--- config.mk ---
export PLATFORM = ihp-sg13g2
export DESIGN_NAME = alu_seq_acc
export DESIGN_NICKNAME = d
export VERILOG_FILES = /design/src/rtl/alu_seq_acc.sv
export SDC_FILE = /design/constraint.sdc
export NUM_CORES = 1
export LEC_CHECK = 0
export BUFFER_PORTS_ARGS = -buffer_cell sg13g2_buf_1
export CAP_MARGIN = 5
export CORE_MARGIN = 35
export CORE_UTILIZATION = 30
export CTS_CLUSTER_DIAMETER = 80
export DETAILED_ROUTE_END_ITERATION = 7
export SYNTH_ARGS = -nofsm -noshare
export SYNTH_HDL_FRONTEND = slang
export SYNTH_SLANG_ARGS = --single-unit
--- constraint.sdc ---
create_clock -name clk -period 3.6 [get_ports clk]
set_input_delay 0 -clock clk [delete_from_list [all_inputs] [get_ports clk]]
set_output_delay 0 -clock clk [all_outputs]
set_load 0.01 [all_outputs]
--- src/rtl/alu_seq_acc.sv ---
// alu_seq_acc -- registered ALU with a valid/ready request handshake, result
// flags, an accumulator that can stand in for operand A, and a multi-cycle
// shift-add multiplier.
//
// Optional build macro: ALU_SAT_EN
//   defined   : ADD clamps to all-ones on carry-out and SUB clamps to zero on
//               borrow. carry still reports the raw carry/borrow.
//   undefined : ADD/SUB wrap modulo 2^WIDTH.
//
// Parameters
//   WIDTH  operand/result width (>= 2)
//   CNT_W  width of the multiply iteration counter
//
// Ports
//   clk        rising-edge clock
//   rst        synchronous active-high reset
//   in_valid   operation request
//   in_ready   high when a request can be accepted this cycle
//   op         000 ADD, 001 SUB, 010 AND, 011 OR, 100 XOR, 101 SHL1, 110 SHR1, 111 MUL
//   use_acc    take operand A from the accumulator instead of port A
//   A, B       operands (B unused by SHL1/SHR1)
//   Output     registered result
//   carry      registered carry/borrow/overflow flag
//   zero       registered, high when Output == 0
//   out_valid  one-cycle pulse marking a fresh Output/carry/zero
//   acc        accumulator (reloaded with every completed result)
module alu_seq_acc #(
  parameter int WIDTH = 4,
  parameter int CNT_W = $clog2(WIDTH) + 1
) (
  input  logic             clk,
  input  logic             rst,
  input  logic             in_valid,
  output logic             in_ready,
  input  logic [2:0]       op,
  input  logic             use_acc,
  input  logic [WIDTH-1:0] A,
  input  logic [WIDTH-1:0] B,
  output logic [WIDTH-1:0] Output,
  output logic             carry,
  output logic             zero,
  output logic             out_valid,
  output logic [WIDTH-1:0] acc
);

  localparam logic [2:0] OP_ADD = 3'b000;
  localparam logic [2:0] OP_SUB = 3'b001;
  localparam logic [2:0] OP_AND = 3'b010;
  localparam logic [2:0] OP_OR  = 3'b011;
  localparam logic [2:0] OP_XOR = 3'b100;
  localparam logic [2:0] OP_SHL = 3'b101;
  localparam logic [2:0] OP_SHR = 3'b110;
  localparam logic [2:0] OP_MUL = 3'b111;

  typedef enum logic {IDLE, MUL} state_t;

  state_t             state_reg, state_next;
  logic [CNT_W-1:0]   cnt_reg;
  logic [WIDTH-1:0]   mcand_reg;
  logic [2*WIDTH-1:0] prod_reg;
  logic [WIDTH-1:0]   out_reg;
  logic               carry_reg;
  logic               zero_reg;
  logic               out_valid_reg;
  logic [WIDTH-1:0]   acc_reg;

  logic               accept;
  logic               mul_last;
  logic [WIDTH-1:0]   op_a;
  logic [WIDTH:0]     add_ext;
  logic [WIDTH:0]     sub_ext;
  logic [WIDTH-1:0]   alu_res;
  logic               alu_carry;
  logic [WIDTH:0]     step_sum;
  logic [2*WIDTH-1:0] prod_step;

  assign in_ready  = (state_reg == IDLE);
  assign accept    = in_valid && in_ready;
  assign op_a      = use_acc ? acc_reg : A;

  assign Output    = out_reg;
  assign carry     = carry_reg;
  assign zero      = zero_reg;
  assign out_valid = out_valid_reg;
  assign acc       = acc_reg;

  // Zero-extended add/subtract; the extra MSB is the carry-out, or the
  // borrow for subtraction (the difference wraps negative).
  assign add_ext = {1'b0, op_a} + {1'b0, B};
  assign sub_ext = {1'b0, op_a} - {1'b0, B};

  always_comb begin
    alu_res   = '0;
    alu_carry = 1'b0;
    case (op)
      OP_ADD: begin
        alu_carry = add_ext[WIDTH];
`ifdef ALU_SAT_EN
        alu_res = add_ext[WIDTH] ? {WIDTH{1'b1}} : add_ext[WIDTH-1:0];
`else
        alu_res = add_ext[WIDTH-1:0];
`endif
      end
      OP_SUB: begin
        alu_carry = sub_ext[WIDTH];
`ifdef ALU_SAT_EN
        alu_res = sub_ext[WIDTH] ? {WIDTH{1'b0}} : sub_ext[WIDTH-1:0];
`else
        alu_res = sub_ext[WIDTH-1:0];
`endif
      end
      OP_AND: alu_res = op_a & B;
      OP_OR:  alu_res = op_a | B;
      OP_XOR: alu_res = op_a ^ B;
      OP_SHL: begin
        alu_res   = {op_a[WIDTH-2:0], 1'b0};
        alu_carry = op_a[WIDTH-1];
      end
      OP_SHR: begin
        alu_res   = {1'b0, op_a[WIDTH-1:1]};
        alu_carry = op_a[0];
      end
      default: begin
        alu_res   = '0;
        alu_carry = 1'b0;
      end
    endcase
  end

  // Shift-add multiply: the low half starts as the multiplier. Each step
  // adds the multiplicand into the high half when the current multiplier
  // LSB is set, then shifts the whole register right, keeping the adder's
  // carry-out as the new MSB. After WIDTH steps it holds the full product.
  assign step_sum  = {1'b0, prod_reg[2*WIDTH-1:WIDTH]} +
                     (prod_reg[0] ? {1'b0, mcand_reg} : {(WIDTH+1){1'b0}});
  assign prod_step = {step_sum, prod_reg[WIDTH-1:1]};
  assign mul_last  = (state_reg == MUL) && (cnt_reg == CNT_W'(1));

  always_comb begin
    state_next = state_reg;
    case (state_reg)
      IDLE:    if (accept && (op == OP_MUL)) state_next = MUL;
      MUL:     if (mul_last) state_next = IDLE;
      default: state_next = IDLE;
    endcase
  end

  always_ff @(posedge clk) begin
    if (rst) begin
      state_reg     <= IDLE;
      cnt_reg       <= '0;
      mcand_reg     <= '0;
      prod_reg      <= '0;
      out_reg       <= '0;
      carry_reg     <= 1'b0;
      zero_reg      <= 1'b0;
      out_valid_reg <= 1'b0;
      acc_reg       <= '0;
    end else begin
      state_reg     <= state_next;
      out_valid_reg <= 1'b0;
      if (accept) begin
        if (op == OP_MUL) begin
          mcand_reg <= op_a;
          prod_reg  <= {{WIDTH{1'b0}}, B};
          cnt_reg   <= CNT_W'(WIDTH);
        end else begin
          out_reg       <= alu_res;
          carry_reg     <= alu_carry;
          zero_reg      <= (alu_res == '0);
          out_valid_reg <= 1'b1;
          acc_reg       <= alu_res;
        end
      end else if (state_reg == MUL) begin
        prod_reg <= prod_step;
        cnt_reg  <= cnt_reg - CNT_W'(1);
        if (mul_last) begin
          out_reg       <= prod_step[WIDTH-1:0];
          carry_reg     <= |prod_step[2*WIDTH-1:WIDTH];
          zero_reg      <= (prod_step[WIDTH-1:0] == '0);
          out_valid_reg <= 1'b1;
          acc_reg       <= prod_step[WIDTH-1:0];
        end
      end
    end
  end

endmodule

==> results of run 1 <==
==> through the flow <==
stage	power (µW)	cells	utilization, %
after floorplan	436	294	-
after global placement	463	316	34.3
after detailed placement	463	316	34.3
after CTS	574	323	35.2
after global routing	595	323	35.2
final	570	323	35.2
==> final cells by class <==
type / count / share of cell area, %
Multi-Input combinational cell: 214 / 53.7
Clock buffer: 5 / 1.90
Clock inverter: 1 / 0.142
Tie cell: 23 / 4.36
Timing Repair Buffer: 44 / 8.58
Sequential cell: 23 / 29.4
Inverter: 13 / 1.85
==> placed cells by master (no fill, tap or decap), types with 5 or more instances in the layout <==
master	synthesis	final
nor2b_1	12	12
nand2_1	32	32
buf_4	2	5
tiehi	1	23
mux2_1	7	7
inv_1	13	14
nand3_1	8	8
xnor2_1	11	11
o21ai_1	29	29
a21o_1	6	6
and2_1	10	10
nor2_1	29	29
nor3_1	14	14
a22oi_1	12	12
dfrbpq_1	23	23
a21oi_1	24	24
buf_1	16	43
==> kinds of logic (layout without fill, tap and decap cells) <==
kind of cell / after synthesis / in the layout
AOI/OAI and AO/OA: 73 / 73
xor gates and xnor gates: 14 / 14
buffers and inverters: 34 / 63
DFF: 23 / 23
muxes: 7 / 7
other: 1 / 23
and+or+nand+nor: 120 / 120
==> layer usage <==
metal | global-route usage [%] | routed length [µm]
Metal4 | 0 | 141
Metal5 | 0 | 0
Metal3 | 5.89 | 3750
Metal2 | 7.23 | 3630
==> path summary, 6_finish.rpt <==
path | startpoint | end | slack [ns]
hold reg to reg | carry$_SDFFE_PP0P_ | carry$_SDFFE_PP0P_ | 0.29
setup reg to reg | acc[0]$_SDFFE_PP0P_ | zero$_SDFFE_PP0P_ | 2.04
setup / recovery | acc[0]$_SDFFE_PP0P_ | zero$_SDFFE_PP0P_ | 2.04
hold / removal | in_valid | zero$_SDFFE_PP0P_ | 0.21
==> timing repair <==
item	in CTS	in global routing
hold buffers	1	0
setup endpoints to repair	0	0
hold endpoints to repair	1	0
==> worst max-delay path, delay by kind of cell, from the launching register on <==
kind | cells | cell delay (ns)
AO/OA/AOI/OAI | 4 | 0.60
flip-flops | 1 | 0.24
buffers and inverters | 1 | 0.18
multiplexers | 1 | 0.17
AND/OR/NAND/NOR | 1 | 0.13
XOR/XNOR | 1 | 0.12
==> power by group <==
group	total, µW	internal [µW]	switching (µW)
Clock	109	52.1	56.9
Combinational	97.5	36.6	60.9
Sequential	363	357	5.69
==> impl_metrics.ini, run 1 <==
[synthesis]
yosysTopAreaCell = dfrbpq_1
syn_area_per_cell_um2 = 12.6
synth.area.top_cells = dfrbpq_1 (33%), o21ai_1 (7.7%), nand2_1 (6.8%), a21oi_1 (6.3%), nor2_1 (6.1%)
ys_types = 27
netlist.area_leader.share_pct = 32.8
yosysMostFrequentCell = nand2_1
ys_seq_area_share_pct = 32.8
yosys_warnings = 1
synthTopCellsByCount = nand2_1 (32), nor2_1 (29), o21ai_1 (29), a21oi_1 (24), dfrbpq_1 (23)
synth_comb_area_leader = simple AND/OR/NAND/NOR gates
syn-cell-area_mm2 = 0.00343
synthMuxAreaShare_pct = 3.70
post_synth_and_or_nand_nor_area_fraction_pct = 29.4
synth_xor_area_share_pct = 5.92
ys_ff_latch = 23
synth_cells = 272
ys.flop_type = dfrbpq_1
synth_compound_area_share_pct = 20.9

[worst_setup_path]
crit_required_ns = 3.67
critPathKind = flip-flop to flip-flop
cp_max_fo = 7
cp.arrival_ns = 1.63
crit_top_cell = o21ai_1
path_cells = mux2_1 -> buf_1 -> o21ai_1 -> a22oi_1 -> xor2_1 -> a221oi_1 -> nand4_1 -> o21ai_1
cpPeakStageDelay_ns = 0.24
slowest_stage = dfrbpq_1
start_kind = flip-flop
worstRegToRegCells = 8
critPathCaptureType = flip-flop

[timing]
rsz0062_at_grt = false
tightestPinTransition_ns = 0.415
finalSetupViolations = 0
setup_slack_ns = 2.04
whs_ns = 0.211
maxSlewViolCount = 0
fin_crit_sh_pct = 43.4
drv_fanout = 0
clock_skew_ns = 0.00457
fmax_ghz = 0.640
setup_tns_ns = 0
slew_headroom_pct = 83.4
hold_violations = 0
period_needed_ns = 1.56

[finish]
drive_gt1_share_pct = 1.55
final-seq-area_mm2 = 0.00113
nets = 339
postLayoutCellArea_mm2 = 0.00383
area_growth_pct = 11.5
multi_input_area_mm2 = 0.00206
fillers = 742
diodes = 0
largest_register_ffs = 8

[floorplan]
die-width_um = 177
die-area_mm2 = 0.0313
core_mm2 = 0.0109
start_util_pct = 31.6
taps = 0
ios = 27
die_h_um = 177
rows = 27

[drt]
via_per_inst = 5.99
firstDrtPassIters = 4
routed_wl_um = 7520
initialDrtViolationCount = 110
vias = 1935
wire_per_inst_um = 23.3
drcViolationCount = 0
detail-route-antenna-nets = 0

[cts]
cts_max_level = 2
postCtsSetupBuffers = 0
root_buffer = buf_4
ctsLongestPathBuffers = 2
path_clk_slew_ns = 0.05
cts_sinks = 23
cts_made_buffers = 5
ctsResizeCount = 0
tritoncts = done
clock_latency_ns = 0.19

[power_and_ir_drop]
power_density_mw_per_mm2 = 149
p_leak_uw = 0.448
peakVddDrop_mv = 1.65

[grt]
grt_max_degree = 9
grt_pass1_wl_um = 11900
grt_pass1_vias = 1904
overflow = 0
grt_antenna_before_repair = 0
track_usage_pct = 3.25

[place]
hpwl_um = 6070
portBuffers = 26
place_area_mm2 = 0.00373
place_ws_ns = 2.09
gp_congestion = 0.504

[worst_hold_path]
hold_depth = 5
worstHoldPathType = input port to flip-flop

[flow_run]
maxCapViolCount = 0

[run_status]
status = finished clean
Power figures use the tool's default switching activity.
==> inputs of run 2 (changes only) <==
Clock period 3.6 ns to 1.3 ns, I/O delays scaled along.
==> impl_metrics.ini, run 2 (synthesis gave the netlist of run 1 again) <==
[place]
portBuffers = 26
hpwl_um = 6400
place_ws_ns = -0.0411
gp_congestion = 0.507

[finish]
nets = 361
final_common_cell = buf_1
diodes = 0
final_util_pct = 36.9
area_growth_pct = 16.8
largest_register_ffs = 8
drive_gt1_share_pct = 3.77
final_cell_mix = buf_1 (63), nand2_1 (32), nor2_1 (29), o21ai_1 (29)

[worst_setup_path]
slowest_stage = dfrbpq_2
worst-path-buf-inv = 1
cp_top_family = compound AO/OA/AOI/OAI gates
crit_required_ns = 1.37
critPathKind = flip-flop to flip-flop
cpPeakStageDelay_ns = 0.20
start_kind = flip-flop
cp_max_fo = 4
path_cells = mux2_1 -> o21ai_1 -> a22oi_1 -> buf_1 -> a22oi_1 -> mux2_1 -> or2_1 -> o21ai_1
critPathCaptureType = flip-flop
cp.arrival_ns = 1.36

[grt]
grt_pass1_wl_um = 12400
track_usage_pct = 3.41
grt_antenna_before_repair = 0
grt_pass1_vias = 2009
grt_max_degree = 9
overflow = 0

[timing]
tightestPinTransition_ns = 0.287
hold_violations = 0
setup_slack_ns = 0.0167
slew_headroom_pct = 88.6
rsz0062_at_grt = true
fmax_ghz = 0.779
drv_fanout = 0
maxSlewViolCount = 0
period_needed_ns = 1.28
fin_crit_sh_pct = 98.7
finalSetupViolations = 0
clock_skew_ns = 0.00513

[drt]
drcViolationCount = 0
detail-route-antenna-nets = 0
initialDrtViolationCount = 155
firstDrtPassIters = 4
wire_per_inst_um = 23.0
via_per_inst = 5.82
vias = 2007
routed_wl_um = 7920

[cts]
cts_made_buffers = 5
cts_sinks = 23
path_clk_slew_ns = 0.05
tritoncts = done
ctsLongestPathBuffers = 2
clock_latency_ns = 0.20
cts_max_level = 2
root_buffer = buf_4

[power_and_ir_drop]
combPwrFrac_pct = 18.6
intPower_uw = 1250
p_leak_uw = 0.432
peakVddDrop_mv = 7.96
swShare_pct = 22.3
p_clk_share_pct = 19.3
share_seq_of_total_power_pct = 62.1
power_density_mw_per_mm2 = 403
netSwitchingPower_uw = 360

[worst_hold_path]
worstHoldPathType = input port to flip-flop

[floorplan]
die-area_mm2 = 0.0313
die_h_um = 177
taps = 0
start_util_pct = 31.6
rows = 27
ios = 27
core_mm2 = 0.0109
die-width_um = 177

[run_status]
status = finished clean

[flow_run]
maxCapViolCount = 0
-- run 2: cell count changes in the layout (fill, tap and decap cells not counted), moves of 2 or more --
| cell | change |
|---|---|
| buf_2 | +2 |
| mux2_1 | -2 |
| mux2_2 | +2 |
| buf_1 | +20 |
-- run 2: layout make-up --
type | instances | area, µm²
fillers | 762 | 6870
repair buffers | 66 | 492
tie cells | 23 | 167
clock buffers | 5 | 72.6
inverters | 13 | 70.8
multi-input cells | 214 | 2070
flip-flops and latches | 23 | 1130
clock inverters | 1 | 5.44
-- run 2: timing repair --
action | CTS | global route
hold buffers | 1 | 0
setup buffers | 2 | 3
setup endpoints to repair | 3 | 5
endpoints found under the hold margin | 3 | 0
pin swaps | 2 | 2
resized for setup | 1 | 5
-- run 2: worst reg2reg max path, delay by kind of cell (launching register included) --
family,cells,stage delay (ns)
buffers and inverters,1,0.10
flip-flops,1,0.20
multiplexers,2,0.34
AO/OA/AOI/OAI,4,0.40
AND/OR/NAND/NOR,1,0.12
-- run 2: power groups by stage --
| stage | Combinational, µW | Clock [µW] | Sequential (µW) |
|---|---|---|---|
| final | 301 | 311 | 1000 |
| after global placement | 283 | 0 | 1010 |
| after CTS | 295 | 323 | 1000 |
| after floorplan | 192 | 0 | 1020 |
| after global routing | 337 | 350 | 1000 |
| after detailed placement | 287 | 0 | 1010 |
-- run 2: path summary, 6_finish.rpt --
path                       startpoint                   to  slack [ns]  depth (start not counted)
setup reg to reg  acc[0]$_SDFFE_PP0P_    zero$_SDFFE_PP0P_        0.02                          8
hold reg to reg    carry$_SDFFE_PP0P_   carry$_SDFFE_PP0P_        0.28                          2
setup / recovery  acc[0]$_SDFFE_PP0P_    zero$_SDFFE_PP0P_        0.02                          8
hold / removal               in_valid  acc[3]$_SDFFE_PP0P_        0.20                          4
-- run 2: per-layer routing --
metal   wire length, µm  global-route usage [%]
Metal4              278                       0
Metal5                0                       0
Metal2             3770                    7.57
Metal3             3870                    6.19
-- run 2: stage by stage --
| step | total power (µW) | std cells | cell area [µm²] | TNS [ns] | hold WS, ns |
|---|---|---|---|---|---|
| 6_report | 1610 | 345 | 4010 | 0 | 0.204 |
| 3_3_place_gp | 1300 | 333 | 3860 | -0.0803 | 0.190 |
| 2_1_floorplan | 1210 | 294 | 3590 | 0 | 0.0739 |
| 3_5_place_dp | 1300 | 333 | 3860 | -0.0600 | 0.184 |
| 5_1_grt | 1690 | 345 | 4010 | -0.203 | 0.210 |
| 4_1_cts | 1620 | 342 | 3970 | 0 | 0.197 |
==> inputs of run 3 (changes only) <==
Settings changed: BUFFER_PORTS_ARGS -buffer_cell sg13g2_buf_1 to -buffer_cell sg13g2_buf_2.
==> impl_metrics.ini, run 3 (synthesis gave the netlist of run 1 again) <==
[grt]
track_usage_pct = 3.35
overflow = 0
grt_max_degree = 9
grt_pass1_vias = 1936
grt_antenna_before_repair = 0
grt_pass1_wl_um = 12200

[floorplan]
core_mm2 = 0.0109
die-width_um = 177
ios = 27
rows = 27
die_h_um = 177
start_util_pct = 31.6
taps = 0
die-area_mm2 = 0.0313

[cts]
path_clk_slew_ns = 0.05
ctsLongestPathBuffers = 2
cts_max_level = 2
cts_sinks = 23
tritoncts = done
cts_made_buffers = 5
clock_latency_ns = 0.19
root_buffer = buf_4

[drt]
wl_metal4_um = 176
via_per_inst = 5.94
dr_wl_metal3_um = 3890
drcViolationCount = 0
detail-route-antenna-nets = 0
initialDrtViolationCount = 104
vias = 1990
wire_per_inst_um = 24.0
firstDrtPassIters = 4
routed_wl_um = 8030
wl_metal2_um = 3960

[worst_setup_path]
cp-startpoint = acc[0]$_SDFFE_PP0P_
crit_required_ns = 1.37
rr_startpoint = acc[0]$_SDFFE_PP0P_
critPathCaptureType = flip-flop
critPathKind = flip-flop to flip-flop
cp_max_fo = 7
cp.arrival_ns = 1.36
start_kind = flip-flop

[power_and_ir_drop]
netSwitchingPower_uw = 355
power_density_mw_per_mm2 = 403
peakVddDrop_mv = 5.01
combPwrFrac_pct = 19.0
swShare_pct = 22.0
intPower_uw = 1260
p_leak_uw = 0.435
p_clk_share_pct = 19.0
share_seq_of_total_power_pct = 62.0

[timing]
rsz0062_at_grt = true
tightestPinTransition_ns = 0.256
finalSetupViolations = 0
hold_violations = 0
fin_crit_sh_pct = 98.9
maxSlewViolCount = 0
period_needed_ns = 1.29
slew_headroom_pct = 89.8
drv_fanout = 0
fmax_ghz = 0.778
clock_skew_ns = 0.00708

[finish]
fillers = 753
stdcell_count = 335
final_util_pct = 36.9
drive_gt1_share_pct = 11.9
final_common_cell = nand2_1
area_growth_pct = 16.8
postLayoutCellArea_mm2 = 0.00401
largest_register_ffs = 8
final_cell_mix = nand2_1 (32), nor2_1 (29), o21ai_1 (29), buf_2 (29), buf_1 (24)
nets = 351
diodes = 0

[worst_hold_path]
worstHoldPathType = input port to flip-flop
min-delay-start = B[1]

[place]
place_area_mm2 = 0.00389
gp_congestion = 0.508
placed_cells = 326
hpwl_um = 6480
portBuffers = 26

[flow_run]
maxCapViolCount = 0

[run_status]
status = finished clean
## run 3: changes by cell type in the layout (fill, tap and decap cells not counted), sizes merged
cell / previous run / this run
buf: 70 / 60
## run 3: critical path, cell delays in order (launching register included)
cell and delay, ns:
dfrbpq_2 0.21, mux2_1 0.13, buf_1 0.19, a21oi_1 0.12, a21oi_1 0.09, o21ai_1 0.06, o21ai_1 0.13, nand4_1 0.14
o21ai_1 0.10
## run 3: layout make-up
class / instances / area [µm²] / area share (%)
inverter: 13 / 70.8 / 1.76
multi-input combinational: 214 / 2060 / 51.5
timing repair buffer: 56 / 501 / 12.5
tie: 23 / 167 / 4.16
clock inverter: 1 / 5.44 / 0.136
clock buffer: 5 / 72.6 / 1.81
sequential: 23 / 1130 / 28.1
## run 3: metrics by stage
step | setup slack, ns | hold slack [ns] | total power, µW | TNS [ns]
5_1_grt | -0.0679 | 0.177 | 1680 | -0.166
3_5_place_dp | 0.0197 | 0.167 | 1310 | 0
4_1_cts | 0.000221 | 0.153 | 1620 | 0
2_1_floorplan | 0.0224 | 0.0739 | 1210 | 0
3_3_place_gp | 0.0332 | 0.168 | 1310 | 0
6_report | 0.0143 | 0.158 | 1620 | 0
## run 3: repair_timing
action / CTS / global route
setup endpoints to repair: 1 / 6
pin swaps: 1 / 7
hold buffers: 1 / 0
endpoints found under the hold margin: 3 / 0
setup buffers: 0 / 2
gates cloned: 0 / 0
gates resized for setup: 0 / 4
## run 3: final timing paths
kind                                    to  slack [ns]  cells after the start
setup / recovery         zero$_SDFFE_PP0P_        0.01                      8
hold / removal    prod_reg[1]$_SDFFE_PP0P_        0.16                      4
setup reg to reg         zero$_SDFFE_PP0P_        0.01                      8
hold reg to reg         carry$_SDFFE_PP0P_        0.28                      2
## run 3: routing by layer
metal	track usage, %	part of all wire (%)
Metal3	5.97	49
Metal5	0	0
Metal4	0	2.2
Metal2	7.56	49
## run 3: power groups by stage
stage          clock network, µW  registers (µW)  logic, µW
2_1_floorplan                  0            1020        192
3_5_place_dp                   0            1010        298
3_3_place_gp                   0            1010        295
6_report                     308            1000        307
4_1_cts                      318            1000        302
5_1_grt                      344            1000        338
